This run uses the IHP SG13G2 PDK with a modified .lib file. The gates' delay, capacitance and power values were changed, so the results differ from those of the original IHP SG13G2. The other PDK files (.lef, .gds, wire RC) are unchanged.

==> config.mk <==
export PLATFORM = ihp-sg13g2
export DESIGN_NAME = skew_feed_ctrl_flat
export DESIGN_NICKNAME = d
export VERILOG_FILES = /design/src/rtl/skew_feed_ctrl_pkg.sv /design/src/rtl/skew_feed_ctrl_if.sv /design/src/rtl/skew_feed_ctrl_valid_chain.sv /design/src/rtl/skew_feed_ctrl.sv /design/src/flat_wrapper.sv
export SDC_FILE = /design/constraint.sdc
export NUM_CORES = 1
export LEC_CHECK = 0
export ABC_AREA = 1
export BUFFER_PORTS_ARGS = -buffer_cell sg13g2_buf_2
export CORE_MARGIN = 20
export CORE_UTILIZATION = 51
export DETAILED_ROUTE_END_ITERATION = 16
export HOLD_SLACK_MARGIN = 0.15
export LIB_FILES = /design/modified/sg13g2_stdcell_typ_1p20V_25C.lib
export PLACE_DENSITY = 0.95
export REMOVE_ABC_BUFFERS = 1
export SYNTH_ARGS = -nofsm -noshare
export SYNTH_HDL_FRONTEND = slang
export SYNTH_SLANG_ARGS = --single-unit
==> constraint.sdc <==
create_clock -name clk -period 3.7 [get_ports clk]
set_input_delay 0.37 -clock clk [delete_from_list [all_inputs] [get_ports clk]]
set_output_delay 0.37 -clock clk [all_outputs]
set_load 0.02 [all_outputs]
==> src/rtl/skew_feed_ctrl_pkg.sv <==
// Shared types and constants for the skew feed controller.
// FLUSH_LEN is the default skew depth; the top derives its flush count from COLS.
package skew_feed_pkg;

    typedef enum logic [1:0] {
        IDLE  = 2'd0,
        FEED  = 2'd1,
        FLUSH = 2'd2
    } state_e;

    localparam int unsigned FLUSH_LEN = 6;

endpackage

==> src/rtl/skew_feed_ctrl_if.sv <==
// Operand buffer column-vector stream (valid/ready with a packed COLS-lane vector).
interface skew_feed_ctrl_if #(
    parameter int unsigned DATA_WIDTH = 20,
    parameter int unsigned COLS       = 6
);
    logic                       s_valid;
    logic                       s_ready;
    logic [DATA_WIDTH*COLS-1:0] s_data;

    modport master (output s_valid, output s_data, input s_ready);
    modport slave  (input s_valid, input s_data, output s_ready);
endinterface

==> src/rtl/skew_feed_ctrl_valid_chain.sv <==
// Token shift register tracking which skew-register stages hold tile data.
// Bit 0 is internal only; bits 1..DEPTH line up with skew output lanes 0..DEPTH-1.
module skew_valid_chain #(
    parameter int unsigned DEPTH = 6
) (
    input  logic           clk,
    input  logic           rst_n,
    input  logic           en,
    input  logic           din,
    output logic [DEPTH:1] tok
);
    logic [DEPTH:0] t_q;
    logic [DEPTH:0] t_d;

    always_comb begin
        t_d = t_q;
        if (en) begin
            t_d = {t_q[DEPTH-1:0], din};
        end
    end

    always_ff @(posedge clk or negedge rst_n) begin
        if (!rst_n) begin
            t_q <= '0;
        end else begin
            t_q <= t_d;
        end
    end

    assign tok = t_q[DEPTH:1];
endmodule

==> src/rtl/skew_feed_ctrl.sv <==
// Feeds column vectors into the array's row-skew register, flushes the staircase
// with zero vectors and reports per-row valid plus start/busy/done to the scheduler.
module skew_feed_ctrl
    import skew_feed_pkg::*;
#(
    parameter int unsigned DATA_WIDTH = 20,
    parameter int unsigned COLS       = FLUSH_LEN,
    parameter int unsigned LEN_W      = 16
) (
    input  logic                       clk,
    input  logic                       rst_n,
    input  logic                       start,
    input  logic [LEN_W-1:0]           len,
    output logic                       busy,
    output logic                       done,
    skew_feed_ctrl_if.slave            s,
    input  logic                       stall,
    output logic                       skew_en,
    output logic [DATA_WIDTH*COLS-1:0] skew_din,
    output logic [COLS-1:0]            row_valid
);
    localparam logic [LEN_W-1:0] FLUSH_LAST = LEN_W'(COLS - 1);

    state_e           state_q, state_d;
    logic [LEN_W-1:0] k_q, k_d;
    logic [LEN_W-1:0] beat_cnt_q, beat_cnt_d;
    logic [LEN_W-1:0] flush_cnt_q, flush_cnt_d;
    logic             done_q, done_d;
    logic             en_q, en_d;
    logic             beat;
    logic [COLS:1]    tok;

    always_comb begin
        state_d     = state_q;
        k_d         = k_q;
        beat_cnt_d  = beat_cnt_q;
        flush_cnt_d = flush_cnt_q;
        done_d      = 1'b0;
        s.s_ready   = 1'b0;
        beat        = 1'b0;
        skew_en     = 1'b0;
        skew_din    = '0;
        unique case (state_q)
            IDLE: begin
                if (start) begin
                    if (len == '0) begin
                        done_d = 1'b1;
                    end else begin
                        k_d        = len;
                        beat_cnt_d = '0;
                        state_d    = FEED;
                    end
                end
            end
            FEED: begin
                s.s_ready = !stall;
                beat      = s.s_valid && !stall;
                if (beat) begin
                    skew_en    = 1'b1;
                    skew_din   = s.s_data;
                    beat_cnt_d = beat_cnt_q + 1'b1;
                    if (beat_cnt_d == k_q) begin
                        state_d     = FLUSH;
                        flush_cnt_d = '0;
                    end
                end
            end
            FLUSH: begin
                skew_en = !stall;
                if (!stall) begin
                    flush_cnt_d = flush_cnt_q + 1'b1;
                    if (flush_cnt_q == FLUSH_LAST) begin
                        state_d = IDLE;
                        done_d  = 1'b1;
                    end
                end
            end
            default: state_d = IDLE;
        endcase
        en_d = skew_en;
    end

    always_ff @(posedge clk or negedge rst_n) begin
        if (!rst_n) begin
            state_q     <= IDLE;
            k_q         <= '0;
            beat_cnt_q  <= '0;
            flush_cnt_q <= '0;
            done_q      <= 1'b0;
            en_q        <= 1'b0;
        end else begin
            state_q     <= state_d;
            k_q         <= k_d;
            beat_cnt_q  <= beat_cnt_d;
            flush_cnt_q <= flush_cnt_d;
            done_q      <= done_d;
            en_q        <= en_d;
        end
    end

    // Token enters with each data beat; lane r is valid once the token sits r+1 stages in
    skew_valid_chain #(.DEPTH(COLS)) u_chain (
        .clk   (clk),
        .rst_n (rst_n),
        .en    (skew_en),
        .din   (beat),
        .tok   (tok)
    );

    assign row_valid = tok & {COLS{en_q}};
    assign busy      = (state_q != IDLE);
    assign done      = done_q;
endmodule

==> src/flat_wrapper.sv <==
// flat-port wrapper written by rule: the top's interface ports become plain ports
module skew_feed_ctrl_flat import skew_feed_pkg::*;
#(
    parameter int unsigned DATA_WIDTH = 20,
    parameter int unsigned COLS       = FLUSH_LEN,
    parameter int unsigned LEN_W      = 16
)
  (clk, rst_n, start, len, busy, done, stall, skew_en, skew_din, row_valid, s_s_valid, s_s_data, s_s_ready);
  skew_feed_ctrl_if #(.DATA_WIDTH(DATA_WIDTH), .COLS(COLS)) s_i ();
  input  logic clk;
  input  logic rst_n;
  input  logic start;
  input  logic [LEN_W-1:0] len;
  output logic busy;
  output logic done;
  input  logic stall;
  output logic skew_en;
  output logic [DATA_WIDTH*COLS-1:0] skew_din;
  output logic [COLS-1:0] row_valid;
  input wire logic [$bits(s_i.s_valid)-1:0] s_s_valid;
  input wire logic [$bits(s_i.s_data)-1:0] s_s_data;
  output wire logic [$bits(s_i.s_ready)-1:0] s_s_ready;
  assign s_i.s_valid = s_s_valid;
  assign s_i.s_data = s_s_data;
  assign s_s_ready = s_i.s_ready;
  skew_feed_ctrl #(.DATA_WIDTH(DATA_WIDTH), .COLS(COLS), .LEN_W(LEN_W)) u_core (.clk(clk), .rst_n(rst_n), .start(start), .len(len), .busy(busy), .done(done), .s(s_i), .stall(stall), .skew_en(skew_en), .skew_din(skew_din), .row_valid(row_valid));
endmodule
==> ihp-sg13g2_excerpts/config.mk <==
# Excerpt of ihp-sg13g2/config.mk
# The design's config.mk overrides what is set with ?=.
export DONT_USE_CELLS += \
sg13g2_lgcp_1 \
sg13g2_sighold \
sg13g2_slgcp_1 \
sg13g2_dfrbp_2
export CORE_MARGIN ?= 17.5
export PLACE_DENSITY ?= 0.65
export MIN_ROUTING_LAYER    ?= Metal2
export MAX_ROUTING_LAYER    ?= Metal5
==> ihp-sg13g2_excerpts/tech.lef <==
# Excerpt of ihp-sg13g2/lef/sg13g2_tech.lef
LAYER Metal2
  TYPE ROUTING ;
  DIRECTION VERTICAL ;
  PITCH 0.48 ;
  WIDTH 0.20 ;
END Metal2
LAYER Metal3
  TYPE ROUTING ;
  DIRECTION HORIZONTAL ;
  PITCH 0.42 ;
  WIDTH 0.20 ;
END Metal3
LAYER Metal4
  TYPE ROUTING ;
  DIRECTION VERTICAL ;
  PITCH 0.48 ;
  WIDTH 0.20 ;
END Metal4
LAYER Metal5
  TYPE ROUTING ;
  DIRECTION HORIZONTAL ;
  PITCH 0.42 ;
  WIDTH 0.20 ;
END Metal5
# Excerpt of ihp-sg13g2/lef/sg13g2_stdcell.lef
SITE CoreSite
  CLASS CORE ;
  SIZE 0.48 BY 3.78 ;
END CoreSite
==> ihp-sg13g2_excerpts/setRC.tcl <==
# Excerpt of ihp-sg13g2/setRC.tcl
# Resistance in kohm and capacitance in pF, per um of wire. Final timing uses extracted values instead.
set_layer_rc -layer Metal2 -resistance 2.53519E-03 -capacitance 1.69121E-04
set_layer_rc -layer Metal3 -resistance 1.54329E-03 -capacitance 1.82832E-04
set_layer_rc -layer Metal4 -resistance 6.31424E-04 -capacitance 1.66454E-04
set_layer_rc -layer Metal5 -resistance 6.84051E-04 -capacitance 8.57431E-05
set_wire_rc -signal -resistance 2.07259E-03 -capacitance 1.73072E-04
set_wire_rc -clock -resistance 2.48603E-03 -capacitance 1.44812E-04
==> ihp-sg13g2_excerpts/modified/cells.lib <==
/* modified .lib (not the original values) */
/* Excerpt of the modified library that the flow read. Cells: for some kinds of gate, the type with
   the most total area after synthesis of run 1. Some cells of the worst setup path after layout of
   run 1 are included. Some of that path's arcs have their delay table, with only the index points
   near the path's slews and loads. Further tables are examples, with their first few index points
   only. Everything else is left out. */
/* /design/modified/sg13g2_stdcell_typ_1p20V_25C.lib (modified) */
library (sg13g2_stdcell_typ_1p20V_25C) {
  delay_model : table_lookup;
  capacitive_load_unit (1,pf);
  leakage_power_unit : "1pW";
  time_unit : "1ns";
  voltage_unit : "1V";
  nom_voltage : 1.2;
  power_lut_template (POWER_7x7ds1) {
    variable_1 : input_transition_time;
    variable_2 : total_output_net_capacitance;
  }
  lu_table_template (TIMING_DELAY_7x7ds1) {
    variable_1 : input_net_transition;
    variable_2 : total_output_net_capacitance;
  }
  power_lut_template (passive_POWER_7x1ds1) {
    variable_1 : input_transition_time;
  }
  cell (sg13g2_a21oi_1) {
    area : 9.072;
    cell_leakage_power : 176.295;
    pin (Y) {
      direction : "output";
      function : "!((A1*A2)+B1)";
      timing () {
        related_pin : "A1";
        timing_sense : negative_unate;
        timing_type : combinational;
        cell_rise (TIMING_DELAY_7x7ds1) {
          index_1 ("0.0186, 0.0966");
          index_2 ("0.001, 0.0234, 0.039");
          values ( \
            "0.0398737, 0.151898, 0.228426", \
            "0.0617506, 0.179488, 0.256376" \
          );
        }
      }
    }
    pin (A1) {
      direction : "input";
      capacitance : 0.00298378;
    }
    pin (A2) {
      direction : "input";
      capacitance : 0.003019;
    }
    pin (B1) {
      direction : "input";
      capacitance : 0.00284951;
    }
  }
  cell (sg13g2_buf_1) {
    area : 7.2576;
    cell_leakage_power : 168.785;
    pin (X) {
      direction : "output";
      function : "A";
      timing () {
        related_pin : "A";
        timing_sense : positive_unate;
        timing_type : combinational;
        cell_rise (TIMING_DELAY_7x7ds1) {
          index_1 ("0.0186, 0.0966, 0.174, 0.3294");
          index_2 ("0.001, 0.0234, 0.039");
          values ( \
            "0.0367787, 0.0853331, 0.117579", \
            "0.061401, 0.110429, 0.142727", \
            "0.0768031, 0.126376, 0.158614", \
            "0.0983519, 0.150001, 0.182178" \
          );
        }
      }
    }
    pin (A) {
      direction : "input";
      capacitance : 0.002535;
    }
  }
  cell (sg13g2_buf_2) {
    area : 9.072;
    pin (X) {
      direction : "output";
      function : "A";
      timing () {
        related_pin : "A";
        timing_sense : positive_unate;
        timing_type : combinational;
        cell_rise (TIMING_DELAY_7x7ds1) {
          index_1 ("0.0186, 0.0966");
          index_2 ("0.001, 0.0468");
          values ( \
            "0.0414905, 0.0933895", \
            "0.0691962, 0.121895" \
          );
        }
      }
    }
    pin (A) {
      direction : "input";
      capacitance : 0.00293357;
    }
  }
  cell (sg13g2_dfrbpq_1) {
    area : 48.9888;
    cell_leakage_power : 515.621;
    pin (Q) {
      direction : "output";
      function : "IQ";
      timing () {
        related_pin : "CLK";
        timing_sense : non_unate;
        timing_type : rising_edge;
        cell_rise (TIMING_DELAY_7x7ds1) {
          index_1 ("0.0186, 0.0966");
          index_2 ("0.001, 0.0234");
          values ( \
            "0.0953503, 0.135149", \
            "0.118269, 0.158418" \
          );
        }
      }
    }
    pin (CLK) {
      direction : "input";
      capacitance : 0.00324053;
      internal_power () {
        rise_power (passive_POWER_7x1ds1) {
          index_1 ("0.0186, 0.0966, 0.174");
          values ( \
            "0.00894791, 0.00863501, 0.00865639" \
          );
        }
      }
    }
    pin (D) {
      direction : "input";
      capacitance : 0.00166096;
    }
    pin (RESET_B) {
      direction : "input";
      capacitance : 0.00595139;
    }
    ff (IQ,IQN) {
      clear : "RESET_B'";
      clocked_on : "CLK";
      next_state : "D";
    }
  }
  cell (sg13g2_inv_1) {
    area : 5.4432;
    cell_leakage_power : 46.6224;
    pin (Y) {
      direction : "output";
      function : "!(A)";
      timing () {
        related_pin : "A";
        timing_sense : negative_unate;
        timing_type : combinational;
        cell_rise (TIMING_DELAY_7x7ds1) {
          index_1 ("0.0186, 0.0966, 0.174");
          index_2 ("0.001, 0.0234");
          values ( \
            "0.0135727, 0.056032", \
            "0.02629, 0.0840701", \
            "0.0326431, 0.10628" \
          );
        }
      }
      internal_power () {
        related_pin : "A";
        rise_power (POWER_7x7ds1) {
          index_1 ("0.0186, 0.0966, 0.174");
          index_2 ("0.001, 0.0234, 0.039");
          values ( \
            "0.00101731, 0.0013082, 0.0013042", \
            "0.00101701, 0.00114627, 0.00119763", \
            "0.00113994, 0.00110895, 0.00113998" \
          );
        }
      }
    }
    pin (A) {
      direction : "input";
      capacitance : 0.00295347;
    }
  }
  cell (sg13g2_mux2_1) {
    area : 18.144;
    cell_leakage_power : 278.363;
    pin (X) {
      direction : "output";
      function : "(!S*A0)+(S*A1)";
      timing () {
        related_pin : "A0";
        timing_sense : positive_unate;
        timing_type : combinational;
        cell_rise (TIMING_DELAY_7x7ds1) {
          index_1 ("0.0186, 0.0966, 0.174");
          index_2 ("0.001, 0.0234");
          values ( \
            "0.0482127, 0.0913093", \
            "0.0698852, 0.113185", \
            "0.0846331, 0.128478" \
          );
        }
      }
    }
    pin (A0) {
      direction : "input";
      capacitance : 0.0040596;
    }
    pin (A1) {
      direction : "input";
      capacitance : 0.00421153;
    }
    pin (S) {
      direction : "input";
      capacitance : 0.00737345;
    }
  }
  cell (sg13g2_nand2_1) {
    area : 7.2576;
    cell_leakage_power : 89.3702;
    pin (Y) {
      direction : "output";
      function : "!(A*B)";
      timing () {
        related_pin : "A";
        timing_sense : negative_unate;
        timing_type : combinational;
        cell_fall (TIMING_DELAY_7x7ds1) {
          index_1 ("0.0186, 0.0966, 0.174");
          index_2 ("0.001, 0.0234, 0.039");
          values ( \
            "0.0259284, 0.106762, 0.161579", \
            "0.0455208, 0.142415, 0.197952", \
            "0.0565645, 0.17303, 0.232363" \
          );
        }
      }
      internal_power () {
        related_pin : "B";
        rise_power (POWER_7x7ds1) {
          index_1 ("0.0186, 0.0966, 0.174");
          index_2 ("0.001, 0.0234, 0.039");
          values ( \
            "0.00149616, 0.00160932, 0.00159039", \
            "0.00137915, 0.00150491, 0.00150889", \
            "0.00146838, 0.00145761, 0.00148607" \
          );
        }
      }
    }
    pin (A) {
      direction : "input";
      capacitance : 0.00343426;
    }
    pin (B) {
      direction : "input";
      capacitance : 0.00354396;
    }
  }
  cell (sg13g2_nor2_2) {
    area : 10.8864;
    cell_leakage_power : 154.251;
    pin (Y) {
      direction : "output";
      function : "!(A+B)";
      timing () {
        related_pin : "B";
        timing_sense : negative_unate;
        timing_type : combinational;
        cell_rise (TIMING_DELAY_7x7ds1) {
          index_1 ("0.0186, 0.0966, 0.174");
          index_2 ("0.001, 0.0234");
          values ( \
            "0.027023, 0.086406", \
            "0.0448789, 0.115921", \
            "0.054067, 0.140603" \
          );
        }
      }
    }
    pin (A) {
      direction : "input";
      capacitance : 0.00789252;
    }
    pin (B) {
      direction : "input";
      capacitance : 0.00762188;
    }
  }
  cell (sg13g2_o21ai_1) {
    area : 9.072;
    cell_leakage_power : 144.37;
    pin (Y) {
      direction : "output";
      function : "!((A1+A2)*B1)";
      timing () {
        related_pin : "A1";
        timing_sense : negative_unate;
        timing_type : combinational;
        cell_rise (TIMING_DELAY_7x7ds1) {
          index_1 ("0.0186, 0.0966");
          index_2 ("0.001, 0.0234");
          values ( \
            "0.0501311, 0.16772", \
            "0.0715112, 0.192024" \
          );
        }
      }
    }
    pin (A1) {
      direction : "input";
      capacitance : 0.00495618;
    }
    pin (A2) {
      direction : "input";
      capacitance : 0.00491068;
    }
    pin (B1) {
      direction : "input";
      capacitance : 0.00471816;
    }
  }
  cell (sg13g2_or2_1) {
    area : 9.072;
    cell_leakage_power : 133.278;
    pin (X) {
      direction : "output";
      function : "(A+B)";
      timing () {
        related_pin : "A";
        timing_sense : positive_unate;
        timing_type : combinational;
        cell_rise (TIMING_DELAY_7x7ds1) {
          index_1 ("0.0186, 0.0966, 0.174");
          index_2 ("0.001, 0.0234");
          values ( \
            "0.027056, 0.0587237", \
            "0.0448946, 0.0768134", \
            "0.0563986, 0.0887347" \
          );
        }
      }
    }
    pin (A) {
      direction : "input";
      capacitance : 0.0029625;
    }
    pin (B) {
      direction : "input";
      capacitance : 0.00275654;
    }
  }
  cell (sg13g2_xnor2_1) {
    area : 14.5152;
    cell_leakage_power : 190.872;
    pin (Y) {
      direction : "output";
      function : "!(A^B)";
      timing () {
        related_pin : "A";
        timing_sense : non_unate;
        timing_type : combinational;
        cell_rise (TIMING_DELAY_7x7ds1) {
          index_1 ("0.0186, 0.0966, 0.174");
          index_2 ("0.001, 0.0234, 0.039");
          values ( \
            "0.0315497, 0.108121, 0.160281", \
            "0.0475239, 0.126778, 0.17915", \
            "0.0574474, 0.142893, 0.195717" \
          );
        }
      }
    }
    pin (A) {
      direction : "input";
      capacitance : 0.00708346;
    }
    pin (B) {
      direction : "input";
      capacitance : 0.00641127;
    }
  }
}
# results with the modified .lib
# --- Use of the excerpt's cells after synthesis of run 1 ---
synth_cells_by_type:
  columns: ["cell", "n", "area_um2"]
  rows:
  - ["dfrbpq_1", 59, 2890.3]
  - ["nand2_1", 199, 1444.3]
  - ["inv_1", 194, 1056.0]
  - ["o21ai_1", 39, 353.8]
  - ["xnor2_1", 22, 319.3]
  - ["or2_1", 24, 217.7]
  - ["buf_1", 22, 159.7]
  - ["a21oi_1", 13, 117.9]
  - ["mux2_1", 3, 54.4]
  - ["nor2_2", 5, 54.4]
  - ["types not in the excerpt (20)", 81, 938.0]
  - ["total", 661, 7605.9]

# --- Slew, load and delay along the final worst setup path of run 1 ---
# Loads are pin plus wire capacitance. Wire resistance can move a delay away from a plain table lookup.
layout_launch:
  kind: "reg2out"
  launch_clock_arrival_ns: 0.2439
layout_path_arcs:
  columns: ["cell", "pins", "edge_in_out", "wire_delay_in_ns", "input_transition_ns", "fanout", "output_load_pF", "cell_delay_ns"]
  rows:
  - ["dfrbpq_1", "CLK -> Q", "rise -> rise", 0.0000, 0.0221, 3, 0.0127, 0.1171]
  - ["inv_1", "A -> Y", "rise -> fall", 0.0000, 0.0368, 5, 0.0259, 0.0582]
  - ["nor2_2", "B -> Y", "fall -> rise", 0.0002, 0.0561, 2, 0.0073, 0.0540]
  - ["nand2_1", "A -> Y", "rise -> fall", 0.0000, 0.0459, 1, 0.0036, 0.0426]
  - ["inv_1", "A -> Y", "fall -> rise", 0.0000, 0.0315, 2, 0.0093, 0.0323]
  - ["nand2_1", "A -> Y", "rise -> fall", 0.0001, 0.0306, 5, 0.0318, 0.1416]
  - ["inv_1", "A -> Y", "fall -> rise", 0.0003, 0.1596, 6, 0.0229, 0.1002]
  - ["buf_1", "A -> X", "rise -> rise", 0.0003, 0.0825, 8, 0.0302, 0.1200]
  - ["buf_1", "A -> X", "rise -> rise", 0.0002, 0.0956, 5, 0.0223, 0.1075]
  - ["buf_1", "A -> X", "rise -> rise", 0.0003, 0.0729, 8, 0.0349, 0.1265]
  - ["buf_1", "A -> X", "rise -> rise", 0.0002, 0.1094, 7, 0.0322, 0.1310]
  - ["nand2_1", "A -> Y", "rise -> fall", 0.0004, 0.1014, 1, 0.0052, 0.0648]
  - ["inv_1", "A -> Y", "fall -> rise", 0.0000, 0.0469, 1, 0.0070, 0.0310]
  - ["buf_2", "A -> X", "rise -> rise", 0.0001, 0.0266, 1, 0.0258, 0.0722]
layout_capture:
  arrival_time_ns: 1.4456
  required_ns: 3.3300
  setup_slack_ns: 1.8844

# results with the modified .lib
==> results of run 1 <==
cell type report:
class                           instances  area (um^2)  share of cell area, %
Multi-Input combinational cell        382         3430                   32.5
Sequential cell                        59         2890                   27.4
Timing Repair Buffer                  313         2760                   26.1
Inverter                              195         1060                   10.1
Clock buffer                           17          392                   3.71
Clock inverter                          5         27.2                  0.258
worst paths after layout:
kind	start	end	depth (start not counted)
max	u_core.state_q[0]$_DFFE_PN0P_	skew_din[11]	13
min	u_core.k_q[9]$_DFFE_PN0P_	u_core.k_q[9]$_DFFE_PN0P_	2
max reg2reg	u_core.flush_cnt_q[0]$_DFFE_PN0P_	u_core.flush_cnt_q[14]$_DFFE_PN0P_	14
min reg2reg	u_core.k_q[9]$_DFFE_PN0P_	u_core.k_q[9]$_DFFE_PN0P_	2
max in group asynchronous	rst_n	u_core.beat_cnt_q[3]$_DFFE_PN0P_	4
min in group asynchronous	rst_n	u_core.state_q[1]$_DFFE_PN0P_	1
critical path, delay by kind of cell, from the launching register on:
kind	cells	cell delay, ns
DFF	1	0.12
buffers and inverters	9	0.78
and+or+nand+nor	4	0.29
cell usage after synthesis:
| library cell | n |
|---|---|
| nand4_1 | 8 |
| nor3_1 | 2 |
| a22oi_1 | 2 |
| nor2b_1 | 1 |
| inv_2 | 1 |
| or3_1 | 13 |
| buf_1 | 22 |
| nor2_1 | 3 |
| nor4_1 | 1 |
| a21o_1 | 1 |
| inv_1 | 194 |
| a21oi_2 | 1 |
| nand2_2 | 3 |
| or2_1 | 24 |
| or4_2 | 1 |
| o21ai_1 | 39 |
| or4_1 | 2 |
| xnor2_1 | 22 |
| nand3_1 | 23 |
| buf_8 | 2 |
| nand2b_2 | 1 |
| nand2b_1 | 1 |
| dfrbpq_1 | 59 |
| nand2_1 | 199 |
| nor2_2 | 5 |
| xor2_1 | 11 |
| mux2_1 | 3 |
| buf_4 | 1 |
| a21oi_1 | 13 |
| nand3b_1 | 3 |
registers in the layout (all words and copies together), names as in the netlist:
signal and cells:
u_core.beat_cnt_q 16, u_core.done 1, u_core.en_q 1, u_core.flush_cnt_q 16, u_core.k_q 16, u_core.state_q 2
u_core.u_chain.t_q 7
placed cells by master (no fill, tap or decap), drive strengths merged:
master / instances
nor3: 2
a22oi: 2
dfrbpq: 59
or4: 3
a21o: 1
nand2: 202
buf: 330
nand4: 8
nand3: 23
mux2: 3
nor4: 1
or2: 24
xor2: 11
nor2b: 1
or3: 13
inv: 200
a21oi: 14
nor2: 8
o21ai: 39
nand3b: 3
nand2b: 2
xnor2: 22
layer usage:
layer	up-vias	track usage [%]	wire, um
Metal1	2581	-	-
Metal3	174	20.1	11200
Metal2	2111	31.0	11900
Metal4	0	0.105	1050
Metal5	-	0	0
metrics by stage:
stage	cell area, um^2	cells	hold slack, ns
final	10600	971	0.193
after global routing	10600	971	0.199
after CTS	10600	971	0.194
after detailed placement	10100	949	0.189
after global placement	10100	949	0.184
after floorplan	7380	636	0.179
where the power goes:
group	switching [uW]	internal, uW	total, uW
Sequential	94.4	921	1020
Combinational	469	213	683
Clock	194	219	414
Total	758	1350	2110
logic make-up after synthesis:
family,count (synthesis),synth area share [%]
xor gates and xnor gates,33,6.30
AOI/OAI and AO/OA,56,6.85
DFF,59,38.0
and+or+nand+nor,290,31.3
buffers and inverters,220,16.9
muxes,3,0.716
==> out/qor.csv, run 1 <==
metric;value;unit
Max transition margin;88.2;%
Layout area overhead;38.9;%
period utilization;49.1;%
Mapped Cells;661;
largest net degree at the start of global routing;17;
gr usage total;12.5;%
Final Worst Setup Slack;1.88;ns
Final Max Slew Viols;0;
share of layout cells above drive strength 1;30.8;%
Fin Clk Skew;0.00445;ns
vias in the first global route;4689;
clk slew on worst S/H paths;0.02;ns
Ports;271;
Startpoint Class;flip-flop;
gpl congestion;0.773;
Yosys top cell area share;38.0;%
PD cells;200;mW/mm^2
Die Y;162;um
max incr delay on CP;0.14;ns
Longest Clk Path Bufs;2;
Fmax;0.551;GHz
Die ar.;0.0263;mm^2
post-CTS resize count;0;
Fillers;620;
Worst Path Required;3.33;ns
post-DP HPWL;20.7;mm
Place WS;1.89;ns
Final min period;1.82;ns
core area;0.0143;mm^2
Syn Std Cell Area;0.00761;mm^2
CTS tree;built;
global-route wire length before repair;35.3;mm
CP Cell Sequence;inv_1, nor2_2, nand2_1, inv_1, nand2_1, inv_1, buf_1, buf_1, buf_1, buf_1, nand2_1, inv_1, buf_2;
Initial Util;53.2;%
htree depth;4;
grt total ovfl;0;
die width;162;um
WP data arrival;1.45;ns
Peak VDD IR;7.12;mV
NumNets Final;1109;
Vias;4866;
drc violations;0;
Synth cell types;30;
Seq cells post-synth;59;
tap cell count;0;
RSZ-0062 raised after global routing;no;
Max Cap Viol;0;
failing checks;fanout limit;
critical path type;reg2out;
max-fanout violation count;1;
Clock Sink Count;59;
min-delay worst type;reg2reg;
outcome;finished, violations left;
synthesized area per cell;11.5;um^2
Setup crit end kind;primary output;
worst-margin pin slew;0.295;ns
Final Hold Vio Count;0;
port bufs;270;
fin util;74.0;%
clock latency on the worst-skew pair;0.25;ns
CTS Buf Count;17;
First DRT Iteration DRCs;240;
leakage power;0.441;uW
antenna viol nets, final;0;
initial antenna violation count;0;
leading area contributor after synthesis;dfrbpq_1;
most area-consuming cells after synthesis;dfrbpq_1 38%, nand2_1 19%, inv_1 14%, o21ai_1 4.7%, xnor2_1 4.2%;
Post-CTS Setup Repair Bufs;0;
via/cell ratio;5.01;
sequential share of the synthesized area;38.0;%
Setup Total Neg Slack;0;ns
WL/cell;24.8;um
antenna cells;0;
CTS Root Cell;buf_4;
total power;2110;uW
Detailed Route WL;24.1;mm
site row count;31;
Slowest-stage cell, CP;nand2_1;
drt pass-1 iters;4;
Setup-failing EPs final;0;
R2R setup slack;2.20;ns
crit path max fanout;8;
Synth warnings;1;
cts hold-fix bufs;0;
Power figures use the tool's default switching activity.
==> run 2, diff against run 1 <==
--- a/config.mk
+++ b/config.mk
@@ -8,11 +8,11 @@
 export ABC_AREA = 1
 export BUFFER_PORTS_ARGS = -buffer_cell sg13g2_buf_2
 export CORE_MARGIN = 20
-export CORE_UTILIZATION = 51
+export CORE_UTILIZATION = 47
 export DETAILED_ROUTE_END_ITERATION = 16
 export HOLD_SLACK_MARGIN = 0.15
 export LIB_FILES = /design/modified/sg13g2_stdcell_typ_1p20V_25C.lib
-export PLACE_DENSITY = 0.95
+export PLACE_DENSITY = 0.93
 export REMOVE_ABC_BUFFERS = 1
 export SYNTH_ARGS = -nofsm -noshare
 export SYNTH_HDL_FRONTEND = slang
==> constraint.sdc (replaced) <==
create_clock -name clk -period 1.7 [get_ports clk]
set_input_delay 0.17 -clock clk [delete_from_list [all_inputs] [get_ports clk]]
set_output_delay 0.17 -clock clk [all_outputs]
set_load 0.02 [all_outputs]
# results with the modified .lib
==> run 2 against run 1 <==
Net effect:
- the run still ends with fanout limit unresolved
- critical path type unchanged
- global-route usage is 0.48 points lower
- register-to-register slack lost 2.0 ns
- routed wire length is 4.8% higher
- clock-buffer cell count is the same
- utilization decreased by 2.9 points
- die area rose by 6.4%
- largest cell class unchanged
- sequential share of layout area fell by 0.80 points
- highest routed layer is now Metal5
- power grew 120%
- via count grew 5.0%
==> out/qor.csv, run 2 (synthesis results as in run 1) <==
metric;value;unit;change
Most common cell on crit path;inv_1;;
Vias;5107;;+5.0%
Longest Clk Path Bufs;2;;unchanged
initial antenna violation count;0;;unchanged
fin util;71.0;%;-2.9 points
CTS Buf Count;17;;unchanged
critical path type;reg2out;;
gpl congestion;0.763;;-1.2%
die width;167;um;+3.1%
leakage power;0.520;uW;+18%
Ports;271;;unchanged
Fin Clk Skew;0.00196;ns;-0.00250 ns
clk slew on worst S/H paths;0.02;ns;about the same
First DRT Iteration DRCs;311;;+30%
R2R setup slack;0.22;ns;-1.98 ns
CTS tree;built;;
Die ar.;0.0280;mm^2;+6.4%
Setup-failing EPs final;0;;unchanged
max-fanout violation count;1;;unchanged
CP Cell Sequence;inv_1, nor2_2, nand2_1, inv_1, nand2_1, inv_1, buf_2, buf_1, nand2_1, inv_1, buf_2;;
worst-margin pin slew;0.198;ns;-0.0973 ns
post-DP HPWL;21.5;mm;+3.9%
worst-case reg-to-reg path depth;14;;unchanged
r2r endpoint;u_core.flush_cnt_q[14]$_DFFE_PN0P_;;
share of layout cells above drive strength 1;30.3;%;-0.45 points
WL/cell;25.5;um;+2.5%
antenna viol nets, final;0;;unchanged
Detailed Route WL;25.3;mm;+4.8%
Max transition margin;92.1;%;+3.9 points
grt total ovfl;0;;unchanged
Layout area overhead;43.1;%;
hold-critical path depth;3;;+1
Setup crit end kind;primary output;;
drt pass-1 iters;5;;+1
largest net degree at the start of global routing;17;;unchanged
gr usage total;12.0;%;-0.48 points
Final Hold Vio Count;0;;unchanged
Clock Sink Count;59;;unchanged
htree depth;4;;unchanged
site row count;32;;+3.2%
via/cell ratio;5.15;;+2.7%
Peak VDD IR;12.7;mV;+78%
outcome;finished, violations left;;
Metal4 Wirelength;1.42;mm;+35%
PD cells;426;mW/mm^2;+110%
Worst Path Required;1.53;ns;-1.80 ns
Hold Crit Start;s_s_valid;;
crit path max fanout;8;;unchanged
tap cell count;0;;unchanged
commonest non-fill, non-tap cell in the layout;buf_2;;
RSZ-0062 raised after global routing;no;;
Metal3 WL;11.7;mm;+4.8%
worst hold slack;0.167;ns;-0.0261 ns
port bufs;270;;unchanged
WP data arrival;1.37;ns;-0.08 ns
NumNets Final;1130;;+1.9%
Max Cap Viol;0;;unchanged
Metal2 WL;12.0;mm;+1.5%
clock latency on the worst-skew pair;0.25;ns;about the same
max incr delay on CP;0.16;ns;+0.02 ns
Final min period;1.54;ns;
Initial Util;49.6;%;-3.6 points
period utilization;90.7;%;
drc violations;0;;unchanged
CTS Root Cell;buf_4;;
Fmax;0.648;GHz;
Endpoint, Worst Hold;u_core.beat_cnt_q[0]$_DFFE_PN0P_;;
Worst R2R Start;u_core.flush_cnt_q[0]$_DFFE_PN0P_;;
min-delay worst type;in2reg;;
Setup Total Neg Slack;0;ns;unchanged
Startpoint Class;flip-flop;;
WP depth;11;;-2
antenna cells;0;;unchanged
Slowest-stage cell, CP;nand2_1;;
vias in the first global route;4881;;+4.1%
most frequent cells in the layout;272 x buf_2, 199 x inv_1, 199 x nand2_1;;
Largest regs;u_core.beat_cnt_q: 16 flops, u_core.flush_cnt_q: 16 flops, u_core.k_q: 16 flops;;
CP top delay family;buffers and inverters;;
core area;0.0153;mm^2;+7.3%
Final Max Slew Viols;0;;unchanged
Die Y;167;um;+3.1%
Buffers & Inverters on Critical Path;7;;-2
failing checks;fanout limit;;
global-route wire length before repair;36.9;mm;+4.5%
Fillers;683;;+10%
==> run 2: tightest hold or removal path, stage by stage <==
cell	delay, ns
buf_2	0.05
nand2_1	0.11
o21ai_1	0.05
==> run 2: through the flow <==
stage	total power (uW)	worst slack, ns	std cells	instance area, um^2
2_1_floorplan	3130	-0.408	636	7380
3_3_place_gp	3630	0.298	952	10200
3_5_place_dp	3690	0.279	952	10200
4_1_cts	4650	0.170	992	10900
5_1_grt	4900	0.0556	992	10900
6_report	4640	0.158	992	10900
==> run 2: layer usage <==
metal / up-vias / part of all wire, % / GRT usage, %
Metal5: - / 0.25 / 0
Metal3: 229 / 46 / 19.3
Metal4: 6 / 5.6 / 0.272
Metal2: 2246 / 48 / 29.7
Metal1: 2626 / - / -
==> run 2: repair_timing <==
action | CTS | global route
gates resized for setup | 0 | 0
setup buffers | 0 | 0
endpoints found under the hold margin | 20 | 0
hold buffers | 18 | 0
==> run 2: worst max path at each step <==
stage | from | end | slack (ns)
2_1_floorplan | u_core.state_q[0]$_DFFE_PN0P_ | u_core.beat_cnt_q[1]$_DFFE_PN0P_ | -0.41
4_1_cts | u_core.state_q[0]$_DFFE_PN0P_ | skew_din[117] | 0.17
3_5_place_dp | u_core.flush_cnt_q[0]$_DFFE_PN0P_ | u_core.flush_cnt_q[14]$_DFFE_PN0P_ | 0.28
6_report | u_core.state_q[0]$_DFFE_PN0P_ | skew_din[68] | 0.16
3_3_place_gp | len[7] | u_core.beat_cnt_q[11]$_DFFE_PN0P_ | 0.30
5_1_grt | u_core.state_q[0]$_DFFE_PN0P_ | skew_din[117] | 0.06
==> run 2: area by class of cell <==
class                           count  area [um^2]  area share [%]
Clock buffer                       17          392            3.60
Clock inverter                      5         27.2           0.250
Inverter                          195         1060            9.77
Multi-Input combinational cell    382         3430            31.5
Sequential cell                    59         2890            26.6
Timing Repair Buffer              334         3080            28.3
==> run 2: report_power, final <==
part	internal, uW	switching, uW
Combinational	482	1040
Clock	477	432
Sequential	2000	207
==> run 3, diff against run 2 <==
--- a/config.mk
+++ b/config.mk
@@ -12,8 +12,9 @@
 export DETAILED_ROUTE_END_ITERATION = 16
 export HOLD_SLACK_MARGIN = 0.15
 export LIB_FILES = /design/modified/sg13g2_stdcell_typ_1p20V_25C.lib
-export PLACE_DENSITY = 0.93
+export PLACE_DENSITY = 0.92
 export REMOVE_ABC_BUFFERS = 1
 export SYNTH_ARGS = -nofsm -noshare
 export SYNTH_HDL_FRONTEND = slang
+export SYNTH_HIERARCHICAL = 1
 export SYNTH_SLANG_ARGS = --single-unit
# results with the modified .lib
==> run 3 against run 2 <==
Net effect:
- the flow still finishes with violations (fanout limit)
- die area is 1.4% higher
- hold slack better by 0.018 ns
- combinational power is 6% higher
- via count is 2.4% higher
==> out/qor.csv, run 3 <==
metric;value;unit;change
outcome;finished, violations left;;
failing checks;fanout limit;;
total power;4880;uW;+5.1%
grt total ovfl;0;;unchanged
Setup crit end kind;primary output;;
switching share of power;36.2;%;+0.067 points
final instance area;0.0110;mm^2;+0.83%
most common cell in the netlist;nand2_1;;
worst-margin pin slew;0.326;ns;+0.128 ns
Max Cap Viol;0;;unchanged
Reg power frac;48.2;%;+0.5 points
Seq cells post-synth;59;;unchanged
leading area contributor after synthesis;dfrbpq_1;;
most frequent cells in the layout;271 x buf_2, 211 x nand2_1, 203 x inv_1;;
Startpoint Class;flip-flop;;
footprint of the multi-input gates;0.00345;mm^2;+0.53%
post-DP HPWL;21.4;mm;-0.69%
critical path type;reg2out;;
Fillers;742;;+8.6%
Die ar.;0.0283;mm^2;+1.4%
First DRT Iteration DRCs;318;;+2.3%
Slowest-stage cell, CP;buf_1;;
port bufs;270;;unchanged
Peak VDD IR;18.1;mV;+42%
Synth cell types;29;;-3.3%
Vias;5232;;+2.4%
drt pass-1 iters;4;;-1
min-delay worst type;reg2reg;;
Combinational Power Share;33.1;%;+0.3 points
R2R setup slack;0.26;ns;+0.04 ns
worst-case reg-to-reg path depth;14;;unchanged
WL/cell;26.1;um;+2.3%
fin util;68.7;%;-2.4 points
antenna cells;0;;unchanged
Max transition margin;87.0;%;-5.1 points
Ports;271;;unchanged
leakage power;0.570;uW;+9.6%
Clock Sink Count;59;;unchanged
PD cells;444;mW/mm^2;+4.2%
initial antenna violation count;0;;unchanged
ys flop type;dfrbpq_1;;
share of layout cells above drive strength 1;29.9;%;-0.41 points
worst hold slack;0.185;ns;+0.0184 ns
WP data arrival;1.31;ns;-0.06 ns
sequential share of the synthesized area;37.3;%;-0.67 points
Final min period;1.48;ns;-0.0578 ns
antenna viol nets, final;0;;unchanged
Net Sw Power;1760;uW;+5.3%
gpl congestion;0.771;;+0.94%
gr usage total;12.4;%;+0.44 points
most area-consuming cells after synthesis;dfrbpq_1 37%, nand2_1 20%, inv_1 14%, xnor2_1 4.1%, o21ai_1 4.0%;;
CTS tree;built;;
part of the power in the clock network;18.7;%;-0.9 points
Post-CTS Setup Repair Bufs;0;;unchanged
hold-critical path depth;1;;-2
RSZ-0062 raised after global routing;no;;
clock latency on the worst-skew pair;0.25;ns;about the same
Fin Clk Skew;0.00977;ns;+0.00781 ns
Layout area overhead;41.8;%;
Detailed Route WL;26.3;mm;+4.1%
crit path max fanout;8;;unchanged
commonest non-fill, non-tap cell in the layout;buf_2;;
largest net degree at the start of global routing;17;;unchanged
global-route wire length before repair;38.1;mm;+3.2%
die width;168;um;+0.68%
Setup-failing EPs final;0;;unchanged
Mapped Cells;682;;+3.2%
vias in the first global route;5108;;+4.7%
tap cell count;0;;unchanged
CP Cell Sequence;inv_1, nor2_1, nand2_1, inv_1, nand2_1, inv_1, buf_1, buf_2, buf_1, nand2_1, inv_1, buf_2;;
Most common cell on crit path;inv_1;;
CTS Buf Count;17;;unchanged
internal power;3110;uW;+5.0%
synthesized area per cell;11.4;um^2;-1.3%
post-CTS resize count;0;;unchanged
Fmax;0.674;GHz;+3.9%
Largest regs;u_core/beat_cnt_q: 16 flops, u_core/flush_cnt_q: 16 flops, u_core/k_q: 16 flops;;
Initial Util;48.4;%;-1.2 points
Longest Clk Path Bufs;2;;unchanged
drc violations;0;;unchanged
site row count;33;;+3.1%
core area;0.0160;mm^2;+4.3%
Syn Std Cell Area;0.00774;mm^2;+1.8%
Final Max Slew Viols;0;;unchanged
via/cell ratio;5.19;;+0.72%
Die Y;168;um;+0.68%
Final Hold Vio Count;0;;unchanged
Sequential Area;0.00289;mm^2;unchanged
clk slew on worst S/H paths;0.02;ns;about the same
synth cell count leaders;211 x nand2_1, 198 x inv_1, 59 x dfrbpq_1;;
Worst Path Required;1.53;ns;about the same
max incr delay on CP;0.13;ns;-0.03 ns
max-fanout violation count;1;;unchanged
Synth warnings;5;;+4
NumNets Final;1147;;+1.5%
cts hold-fix bufs;19;;+1
period utilization;87.3;%;-3.4 points
Yosys top cell area share;37.3;%;-0.67 points
placed instance area;0.0102;mm^2;+0.73%
CTS Root Cell;buf_4;;
htree depth;4;;unchanged
[run 3: cell type report]
type | count | area share [%]
Clock buffer | 17 | 3.57
Timing Repair Buffer | 339 | 28.5
Sequential cell | 59 | 26.3
Multi-Input combinational cell | 389 | 31.4
Clock inverter | 5 | 0.248
Inverter | 200 | 9.95
[run 3: metrics by stage]
stage	setup TNS (ns)	setup WS, ns	instances
2_1_floorplan	-19.88	-0.159	648
3_3_place_gp	0	0.344	968
3_5_place_dp	0	0.278	968
4_1_cts	0	0.225	1009
5_1_grt	0	0.0611	1009
6_report	0	0.215	1009
[run 3: power by group through the flow]
stage	logic, uW	clock network, uW	registers [uW]
finish	1610	913	2350
global route	1790	985	2390
CTS	1590	932	2350
detailed placement	1550	0	2360
global placement	1510	0	2350
floorplan	1060	0	2290
[run 3: cell families (layout without fill, tap and decap cells)]
group	Yosys count	in the layout	synth area share, %
AND/OR/NAND/NOR	303	303	32.0
flip-flops	59	59	37.3
AO/OA/AOI/OAI	53	53	6.37
XOR/XNOR	33	33	6.19
buffers and inverters	234	561	18.1
[run 3: path summary, 6_finish.rpt]
kind / end / start
worst max-delay path: skew_din[100] / u_core/state_q[0]$_DFFE_PN0P_
worst min-delay path: u_core/state_q[0]$_DFFE_PN0P_ / u_core/state_q[0]$_DFFE_PN0P_
worst max register to register: u_core/flush_cnt_q[14]$_DFFE_PN0P_ / u_core/flush_cnt_q[0]$_DFFE_PN0P_
worst min register to register: u_core/state_q[0]$_DFFE_PN0P_ / u_core/state_q[0]$_DFFE_PN0P_
max in group asynchronous: u_core/u_chain/t_q[1]$_DFFE_PN0P_ / rst_n
min in group asynchronous: u_core/flush_cnt_q[0]$_DFFE_PN0P_ / rst_n
[run 3: routing by layer]
metal	global-route usage, %	wire length (um)	vias up	part of all wire (%)
Metal1	-	-	2652	-
Metal2	28.6	11600	2318	44
Metal4	1.31	2060	6	7.8
Metal3	20.8	12600	256	48
Metal5	0	60	-	0.23
[run 3: worst max-delay path, delay by kind of cell (launching register included)]
kind / cells / cell delay [ns]
buf+inv: 8 / 0.63
flops: 1 / 0.12
simple gates: 4 / 0.30
